[config.mk]
export PLATFORM = ihp-sg13g2
export DESIGN_NAME = vga_scan_timer
export DESIGN_NICKNAME = d
export VERILOG_FILES = /design/src/rtl/vga_scan_timer.sv
export SDC_FILE = /design/constraint.sdc
export NUM_CORES = 1
export LEC_CHECK = 0
export BUFFER_PORTS_ARGS = -buffer_cell sg13g2_buf_1
export CAP_MARGIN = 40
export CORE_MARGIN = 22
export CORE_UTILIZATION = 50
export CTS_CLUSTER_DIAMETER = 120
export CTS_CLUSTER_SIZE = 4
export DETAILED_ROUTE_END_ITERATION = 10
export GPL_TIMING_DRIVEN = 0
export PLACE_DENSITY_LB_ADDON = 0.08
export SKIP_CTS_REPAIR_TIMING = 1
export SLEW_MARGIN = 10
export SYNTH_ARGS = -nofsm -noshare
export SYNTH_HDL_FRONTEND = slang
export SYNTH_SLANG_ARGS = --single-unit
export TNS_END_PERCENT = 1
[constraint.sdc]
create_clock -name CLOCK_50 -period 2.3 [get_ports CLOCK_50]
set_input_delay 0.46 -clock CLOCK_50 [delete_from_list [all_inputs] [get_ports CLOCK_50]]
set_output_delay 0.46 -clock CLOCK_50 [all_outputs]
set_load 0.005 [all_outputs]
[src/rtl/vga_scan_timer.sv]
// Pixel-timing generator for the VGA path: splits CLOCK_50 into a half-rate pixel
// clock, scans the raster and drives the DAC and sync pins with matched delay.
module vga_scan_timer #(
    parameter int unsigned H_VIS  = 640,
    parameter int unsigned H_FP   = 16,
    parameter int unsigned H_SYNC = 96,
    parameter int unsigned H_BP   = 48,
    parameter int unsigned V_VIS  = 480,
    parameter int unsigned V_FP   = 10,
    parameter int unsigned V_SYNC = 2,
    parameter int unsigned V_BP   = 33
) (
    input  logic       CLOCK_50,
    input  logic       reset,
    input  logic [9:0] vga_r,
    input  logic [9:0] vga_g,
    input  logic [9:0] vga_b,
    output logic [9:0] x_addr,
    output logic [9:0] y_addr,
    output logic [9:0] vga_r_DAC,
    output logic [9:0] vga_g_DAC,
    output logic [9:0] vga_b_DAC,
    output logic       vga_clock,
    output logic       vga_hs,
    output logic       vga_vs,
    output logic       vga_blank,
    output logic       vga_sync_dac,
    output logic       vblank,
    output logic       frame_tick
);

    localparam int unsigned CW       = 10;
    localparam int unsigned H_TOTAL  = H_VIS + H_FP + H_SYNC + H_BP;
    localparam int unsigned V_TOTAL  = V_VIS + V_FP + V_SYNC + V_BP;
    localparam int unsigned HS_START = H_VIS + H_FP;
    localparam int unsigned HS_END   = HS_START + H_SYNC;
    localparam int unsigned VS_START = V_VIS + V_FP;
    localparam int unsigned VS_END   = VS_START + V_SYNC;

    logic          pix_phase;
    logic [CW-1:0] x_next_c;
    logic [CW-1:0] y_next_c;
    logic          active_c;
    logic          hs_pulse_c;
    logic          vs_pulse_c;

    assign vga_clock    = pix_phase;
    assign vga_sync_dac = 1'b0;

    // Next raster position and the pixel attributes of the current position
    always_comb begin
        x_next_c = x_addr + CW'(1);
        y_next_c = y_addr;
        if (x_addr == CW'(H_TOTAL - 1)) begin
            x_next_c = '0;
            y_next_c = (y_addr == CW'(V_TOTAL - 1)) ? '0 : y_addr + CW'(1);
        end
        active_c   = (x_addr < CW'(H_VIS)) && (y_addr < CW'(V_VIS));
        hs_pulse_c = (x_addr >= CW'(HS_START)) && (x_addr < CW'(HS_END));
        vs_pulse_c = (y_addr >= CW'(VS_START)) && (y_addr < CW'(VS_END));
    end

    // Everything advances together when pix_phase is high, keeping DAC, syncs and
    // blank aligned one pixel behind the coordinates.
    always_ff @(posedge CLOCK_50) begin
        if (reset) begin
            pix_phase  <= 1'b0;
            x_addr     <= '0;
            y_addr     <= '0;
            vga_r_DAC  <= '0;
            vga_g_DAC  <= '0;
            vga_b_DAC  <= '0;
            vga_hs     <= 1'b1;
            vga_vs     <= 1'b1;
            vga_blank  <= 1'b0;
            vblank     <= 1'b0;
            frame_tick <= 1'b0;
        end else begin
            pix_phase  <= ~pix_phase;
            frame_tick <= 1'b0;
            if (pix_phase) begin
                x_addr     <= x_next_c;
                y_addr     <= y_next_c;
                vga_r_DAC  <= active_c ? vga_r : '0;
                vga_g_DAC  <= active_c ? vga_g : '0;
                vga_b_DAC  <= active_c ? vga_b : '0;
                vga_hs     <= ~hs_pulse_c;
                vga_vs     <= ~vs_pulse_c;
                vga_blank  <= active_c;
                vblank     <= (y_next_c >= CW'(V_VIS));
                frame_tick <= (x_next_c == '0) && (y_next_c == '0);
            end
        end
    end

endmodule

Word-level counts from Yosys, hierarchy flattened. Cells that the tools add are included.

Reductions and logical operators: 7. $lt $le $gt $ge: 7. Bitwise logic cells: 3. Eq/ne operators: 2. Add/sub/neg operators: 2. Multiplexer cells: 6.

Operator list (count): 10-bit 2-to-1 mux (6); 10-bit by 1-bit adder with 10-bit output (second input constant) (2); 10-bit == test (second input constant) (2); 10-bit by 9-bit greater-or-equal comparator with 1-bit output (second input constant) (2); 10-bit logical NOT (2); 10-bit less-than comparator (second input constant) (2); 10-bit by 9-bit less-than comparator with 1-bit output (second input constant) (2); 10-bit greater-or-equal comparator (second input constant) (1); 1-bit logical AND (4); 1-bit inverter (3); 2-bit OR reduction (1).

Register bits: 56. Output and inout bits: 57. Input bits: 32. Word-level logic and storage cells: 38.

Depth between registers and ports, before layout. Gate-level depths: netlist of run 1.

Depth in word-level cells: 5. Gate-level depth with buffers: 8. Gate-level depth less buffers: 6.

Worst setup path before layout of run 1. OpenSTA, ideal clock, no wires.

Kind: flip-flop to flip-flop. Start: reg x_addr[2]. End: reg y_addr[6]. Data arrival time: 1.166 ns. Setup slack: 1.013 ns. Path buffers: 1. Clock period less this slack: 1.287 ns. Cell stages (with the launch flop): 8. Setup time: 0.121 ns. Required time: 2.179 ns. Cell sequence: dfrbpq_1 > and4_2 > nand3_1 > nor3_2 > buf_8 > nand3_1 > xor2_1 > nor2_1.

Longest elaborated chain between the ends: 2.

RTL lines: from (decl) (line 18) `output logic [9:0] x_addr,`; from (signal assigned) (line 82) `x_addr <= x_next_c;`; 10-bit == test (line 54) `if (x_addr == CW'(H_TOTAL - 1)) begin`; 10-bit 2-to-1 mux (line 54); to (signal assigned) (line 83) `y_addr <= y_next_c;`; to (decl) (line 19) `output logic [9:0] y_addr,`.

No other way between the ends. A chain may end at the register's enable or synchronous reset.

Final worst setup path of run 1.
Start: reg x_addr[2]. End: reg y_addr[7].

Same word-level chain as after synthesis.

==> impl_metrics.toml, run 1 <==
[status]
status = "finished clean"

[setup_path]
reg2regPathDepth = 8
critPathMaxFanout = 8
cp_data_required_time_ns = 2.41
r2r_start = "x_addr[2]"
path_class = "reg -> reg"
rrSetupSlack_ns = 0.58
worstPathArrival_ns = 1.83
r2r-end = "y_addr[7]"
crit_path_end_kind = "flop"
crit_path_start_kind = "flop"

[sta]
slew_viol_final = 0
worst_slew_pin_slew_ns = 0.4220
finalSetupViolCount = 0
setup_slack_ns = 0.5802
max_freq_mhz = 581.5
rsz0062_at_grt = "no"
timing.final.crit_share_pct = 74.77
drv_fanout = 0
max_slew_margin_pct = 83.17
min_period_ns = 1.720
hold_viol = 0
skew_ns = 0.007457
timing.setup.tns_ns = 0

[clock_network]
cts_tree = "built"
cts-htree-levels = 3
cts.sinks = 56
clk_latency_ns = 0.23
clk_pin_slew_ns = 0.05
root_buffer = "buf_4"
cts_inserted_buffers = 9
cts_buffer_depth = 2

[placement]
hpwl_um = 8228
gp_congestion = 0.5512
dp_slack_ns = 0.6090
portBuffers = 86

[cells_and_area]
finalNetCount = 490
post-route-util_pct = 63.65
nFillCells = 555
diodes = 0
drive_gt1_share_pct = 5.044
area_growth_pct = 26.21

[power_and_ir_drop]
power.density_nw_per_um2 = 292.3
combinationalPowerShare_pct = 5.6
ir_drop_v = 0.002783
p_switching_w = 0.0002706
clkPwrFrac_pct = 18.9
cellLeakagePower_nw = 235.9
power.internal_w = 0.001537
switching_share_pct = 14.97
power_frac_seq_pct = 75.5

[die]
rows = 26
start_util_pct = 50.43
die_h_um = 143
coreArea_um2 = 9718
dieArea_um2 = 20450
die_w_um = 143
nWellTaps = 0
ios = 89

[run]
cap_violations = 0

[grt]
antenna_found_initial = 0
grt_pass1_vias = 2385
grt_overflow = 0
grt_pass1_wl_um = 15270
grt_max_degree = 9
grt_usage_pct = 6.897

[yosys]
synthesis.area_um2 = 4901
synthFlopType = "dfrbpq_1"
synth_cell_types = 32
yosysSeqAreaShare_pct = 55.99
syn_area_per_cell_um2 = 17.02
yosysWarnings = 1
syn_inst = 288
ys_ff_latch = 56

[hold_path]
hold_end = "vga_g_DAC[1]"
min_path_type = "reg -> reg"
hp-start = "vga_g_DAC[1]"
holdPathStages = 2

[drt]
ant_nets = 0
via_per_inst = 5.125
firstDrtPassIters = 4
drc = 0
dr_total_vias = 2337
wl_per_cell_um = 21.89
drtIter0Drc = 158
routed_wl_um = 9984
## sequential cells by signal (all words and copies together) (netlist names)
register / cells
vga_blank: 1
vga_g_DAC: 10
vga_hs: 1
vga_vs: 1
frame_tick: 1
y_addr: 10
x_addr: 10
vga_r_DAC: 10
vblank: 1
vga_clock: 1
vga_b_DAC: 10
## worst max-delay path: stages, from the launching register on
cell and delay (ns):
dfrbpq_1 0.24, and4_2 0.23, nand3_1 0.30, nor3_2 0.25, buf_8 0.13, buf_1 0.16
nand3_1 0.13, xor2_1 0.12, nor2_1 0.06
## Yosys cell counts, types with 4 or more instances
cell type | number | area share (%)
nand4_1 | 9 | 2.0
a22oi_1 | 31 | 6.9
nor3_1 | 5 | 0.93
dfrbpq_1 | 56 | 56
nand3_1 | 13 | 2.4
nor2_1 | 24 | 3.6
inv_1 | 37 | 4.1
xor2_1 | 12 | 3.6
or2_1 | 4 | 0.74
buf_1 | 10 | 1.5
a21oi_1 | 11 | 2.0
buf_2 | 6 | 1.1
nand2_1 | 16 | 2.4
o21ai_1 | 10 | 1.9
nor4_1 | 6 | 1.3
or4_1 | 4 | 1.2
and2_1 | 8 | 1.5
## per-stage QoR
step,area [um^2],total power [W],std cells,hold WS (ns)
2_1_floorplan,5300,0.001432,343,0.2775
3_3_place_gp,5924,0.001478,429,0.2788
6_report,6185,0.001808,456,0.3022
4_1_cts,6185,0.001823,456,0.3028
3_5_place_dp,6055,0.001486,447,0.2886
5_1_grt,6185,0.001869,456,0.3182
## layout by cell type (no fill, tap or decap), types with 2 or more instances in the layout
master and count:
a221oi_1 2, buf_2 6, buf_8 2, xor2_1 12, tiehi 56, nand4_1 9
nand3_1 13, inv_1 37, and2_1 8, nand2b_1 2, nor2_1 24, nor4_1 6
dfrbpq_1 56, xnor2_1 3, a21oi_1 11, a22oi_1 31, a21o_1 3, and3_1 3
nand2_1 16, or2_1 4, or4_1 4, nor2b_1 2, nor3_1 5, buf_4 11
o21ai_1 10, buf_1 114
## power by group through the flow
| stage | sequential [W] | combinational (W) | clock, W |
|---|---|---|---|
| after floorplan | 0.00138 | 0.0000481 | 0 |
| after global placement | 0.00138 | 0.0000935 | 0 |
| after detailed placement | 0.00138 | 0.000102 | 0 |
| after CTS | 0.00136 | 0.000102 | 0.000356 |
| after global routing | 0.00137 | 0.000117 | 0.000387 |
| final | 0.00136 | 0.000102 | 0.000341 |
## logic make-up after synthesis
kind of cell | Yosys count | share of synthesized area, %
xor gates and xnor gates | 15 | 4.444
other | 2 | 0.2963
DFF | 56 | 55.99
buffers and inverters | 57 | 8.258
AOI/OAI and AO/OA | 57 | 12.12
and+or+nand+nor | 101 | 18.89
## worst max-delay path by stage
stage,slack (ns),end,startpoint,cells after the start
2_1_floorplan,1.01,y_addr[6],x_addr[2],7
3_3_place_gp,0.82,y_addr[7],x_addr[2],7
4_1_cts,0.58,y_addr[7],x_addr[2],8
6_report,0.58,y_addr[7],x_addr[2],8
3_5_place_dp,0.61,y_addr[7],x_addr[2],8
5_1_grt,0.45,y_addr[7],x_addr[2],8
## area by class of cell
type | instances | area (um^2) | area share [%]
sequential | 56 | 2743 | 44.35
buffer | 20 | 203.2 | 3.285
tie | 57 | 413.7 | 6.688
clock buffer | 9 | 130.6 | 2.112
inverter | 37 | 201.4 | 3.256
multi-input combinational | 173 | 1738 | 28.10
timing repair buffer | 104 | 754.8 | 12.20
## routing by layer
| metal | vias to the layer above | routed length (um) | GRT usage (%) |
|---|---|---|---|
| Metal5 | - | 9 | 0 |
| Metal4 | 2 | 202 | 0.1176 |
| Metal3 | 38 | 4208 | 10.37 |
| Metal2 | 996 | 5563 | 18.10 |
| Metal1 | 1301 | - | - |
No activity file was read; power rests on OpenSTA's default activity.
==> run 2, diff against run 1 <==
ABC_AREA = 1   (was default)
clock period = 1.6 ns   (was 2.3 ns; I/O delays follow)
==> run 2 against run 1 <==
Synthesized cell count grew 16%. First-iteration DRC count shrank 34%. Clock power grew 42%. Worst setup slack lost 0.48 ns. Area after synthesis is essentially flat. Register-to-register slack lost 0.48 ns. Utilization shrank 0.52 points. Maximum frequency grew 15%. Global-route usage grew 0.096 points. Largest power group unchanged. Critical path type unchanged. Combinational power grew 35%. Via count grew 3.5%.
==> impl_metrics.toml, run 2 <==
[sta]
hold_viol = 0
slew_viol_final = 0
max_freq_mhz = 667.2
finalSetupViolCount = 0
min_period_ns = 1.499
timing.setup.tns_ns = 0
worst_slew_pin_slew_ns = 0.2804
max_slew_margin_pct = 88.82
skew_ns = 0.002699
fin_hold_ws_ns = 0.2519
timing.final.crit_share_pct = 93.67
rsz0062_at_grt = "yes"
drv_fanout = 0

[yosys]
synth_area_leaders = "dfrbpq_1 56%, nand2_1 11%, o21ai_1 8.7%"
syn_inst = 333
synth_top_area_share_pct = 55.96
synthesis.area_um2 = 4903
synthFlopType = "dfrbpq_1"
ys_ff_latch = 56
yosysWarnings = 1
yosysSeqAreaShare_pct = 55.96
synth_common_cells = "77 x nand2_1, 56 x dfrbpq_1, 53 x inv_1"
yosys.cell_count.top_type = "nand2_1"
synth.largest_area_cell = "dfrbpq_1"
syn_area_per_cell_um2 = 14.72
synth_cell_types = 25

[clock_network]
clk_latency_ns = 0.23
root_buffer = "buf_4"
cts_inserted_buffers = 9
cts-htree-levels = 3
cts_buffer_depth = 2
cts_tree = "built"
clk_pin_slew_ns = 0.05
cts.sinks = 56

[power_and_ir_drop]
combinationalPowerShare_pct = 5.4
power.density_nw_per_um2 = 420.7
power_frac_seq_pct = 75.8
power.internal_w = 0.002198
ir_drop_v = 0.01291
power_w = 0.002581
switching_share_pct = 14.84
clkPwrFrac_pct = 18.8
cellLeakagePower_nw = 239.6
p_switching_w = 0.0003829

[drt]
metal2_length_um = 5578
via_per_inst = 4.907
firstDrtPassIters = 4
wl_metal3_um = 4270
dr_total_vias = 2419
drc = 0
ant_nets = 0
wl_per_cell_um = 20.39
routed_wl_um = 10050
drtIter0Drc = 105
wl_metal4_um = 205

[hold_path]
min_path_type = "in -> reg"

[cells_and_area]
final_common_cell = "buf_1"
final_cells = 493
post-route-util_pct = 63.13
area_growth_pct = 25.13
drive_gt1_share_pct = 3.854
finalNetCount = 527
final_cell_mix = "108 x buf_1, 77 x nand2_1, 56 x dfrbpq_1, 56 x tiehi, 52 x inv_1"
diodes = 0

[run]
cap_violations = 0

[grt]
grt_max_degree = 9
antenna_found_initial = 0
grt_overflow = 0
grt_pass1_vias = 2498
grt_usage_pct = 6.993
grt_pass1_wl_um = 15670

[die]
rows = 26
nWellTaps = 0
coreArea_um2 = 9718
start_util_pct = 50.45
ios = 89
die_h_um = 143.0
die_w_um = 143.0
dieArea_um2 = 20450

[setup_path]
crit_path_end_kind = "flop"
critPathMaxFanout = 6
crit_path_start_kind = "flop"
worstPathArrival_ns = 1.60
cp_data_required_time_ns = 1.70
path_class = "reg -> reg"

[placement]
portBuffers = 87
dpl.cell_count = 484
gp_congestion = 0.5359
hpwl_um = 8342

[status]
status = "finished clean"
-- run 2: cell count changes in the layout (fill, tap and decap cells not counted), moves of 8 or more --
cell / delta
nor3_1: +8
inv_1: +15
a21oi_1: -9
a22oi_1: -29
o21ai_1: +37
nand2_1: +61
xor2_1: -11
-- run 2: cell type report --
type,count,area (um^2)
tie cells,57,413.7
flip-flops and latches,56,2743
plain buffers,12,87.09
fillers,552,3583
multi-input cells,209,1765
repair buffers,96,696.7
clock buffers,9,130.6
inverters,54,297.6
-- run 2: worst paths after layout --
kind / startpoint / to / slack, ns / cells past startpoint
max: x_addr[1] / y_addr[9] / 0.10 / 8
min reg2reg: vga_r_DAC[9] / vga_r_DAC[9] / 0.29 / 2
min: vga_r[9] / vga_r_DAC[9] / 0.25 / 3
max reg2reg: x_addr[1] / y_addr[9] / 0.10 / 8
-- run 2: critical path: stages, from the launching register on --
cell      delay, ns
dfrbpq_1       0.22
nand2_2        0.10
nor2_2         0.12
nand3_1        0.27
nor3_2         0.21
nand3_1        0.15
nand2_1        0.08
nand4_1        0.14
o21ai_1        0.07
-- run 2: kinds of logic after synthesis --
group           after synthesis  synth area share (%)
flops                        56                 55.96
compound gates               52                 9.769
other cells                   2                0.2961
buf+inv                      66                 7.809
simple gates                154                 25.28
xor+xnor                      3                0.8882
-- run 2: power by group through the flow --
stage               registers (W)  clock network (W)  logic (W)
finish                    0.00196           0.000485   0.000138
global route              0.00196           0.000543   0.000161
CTS                       0.00196           0.000504   0.000140
detailed placement        0.00198                  0   0.000139
global placement          0.00198                  0   0.000129
floorplan                 0.00198                  0  0.0000631
-- run 2: stage by stage --
stage / instance area [um^2] / setup slack [ns]
global placement: 5933 / -0.09809
finish: 6134 / 0.1013
CTS: 6129 / -0.006078
global route: 6134 / -0.02639
floorplan: 5302 / 0.4171
detailed placement: 5998 / -0.1536
-- run 2: per-layer routing --
| layer | share of wire [%] | track usage (%) |
|---|---|---|
| Metal2 | 55 | 18.53 |
| Metal5 | 0 | 0 |
| Metal4 | 2.0 | 0 |
| Metal3 | 42 | 10.48 |
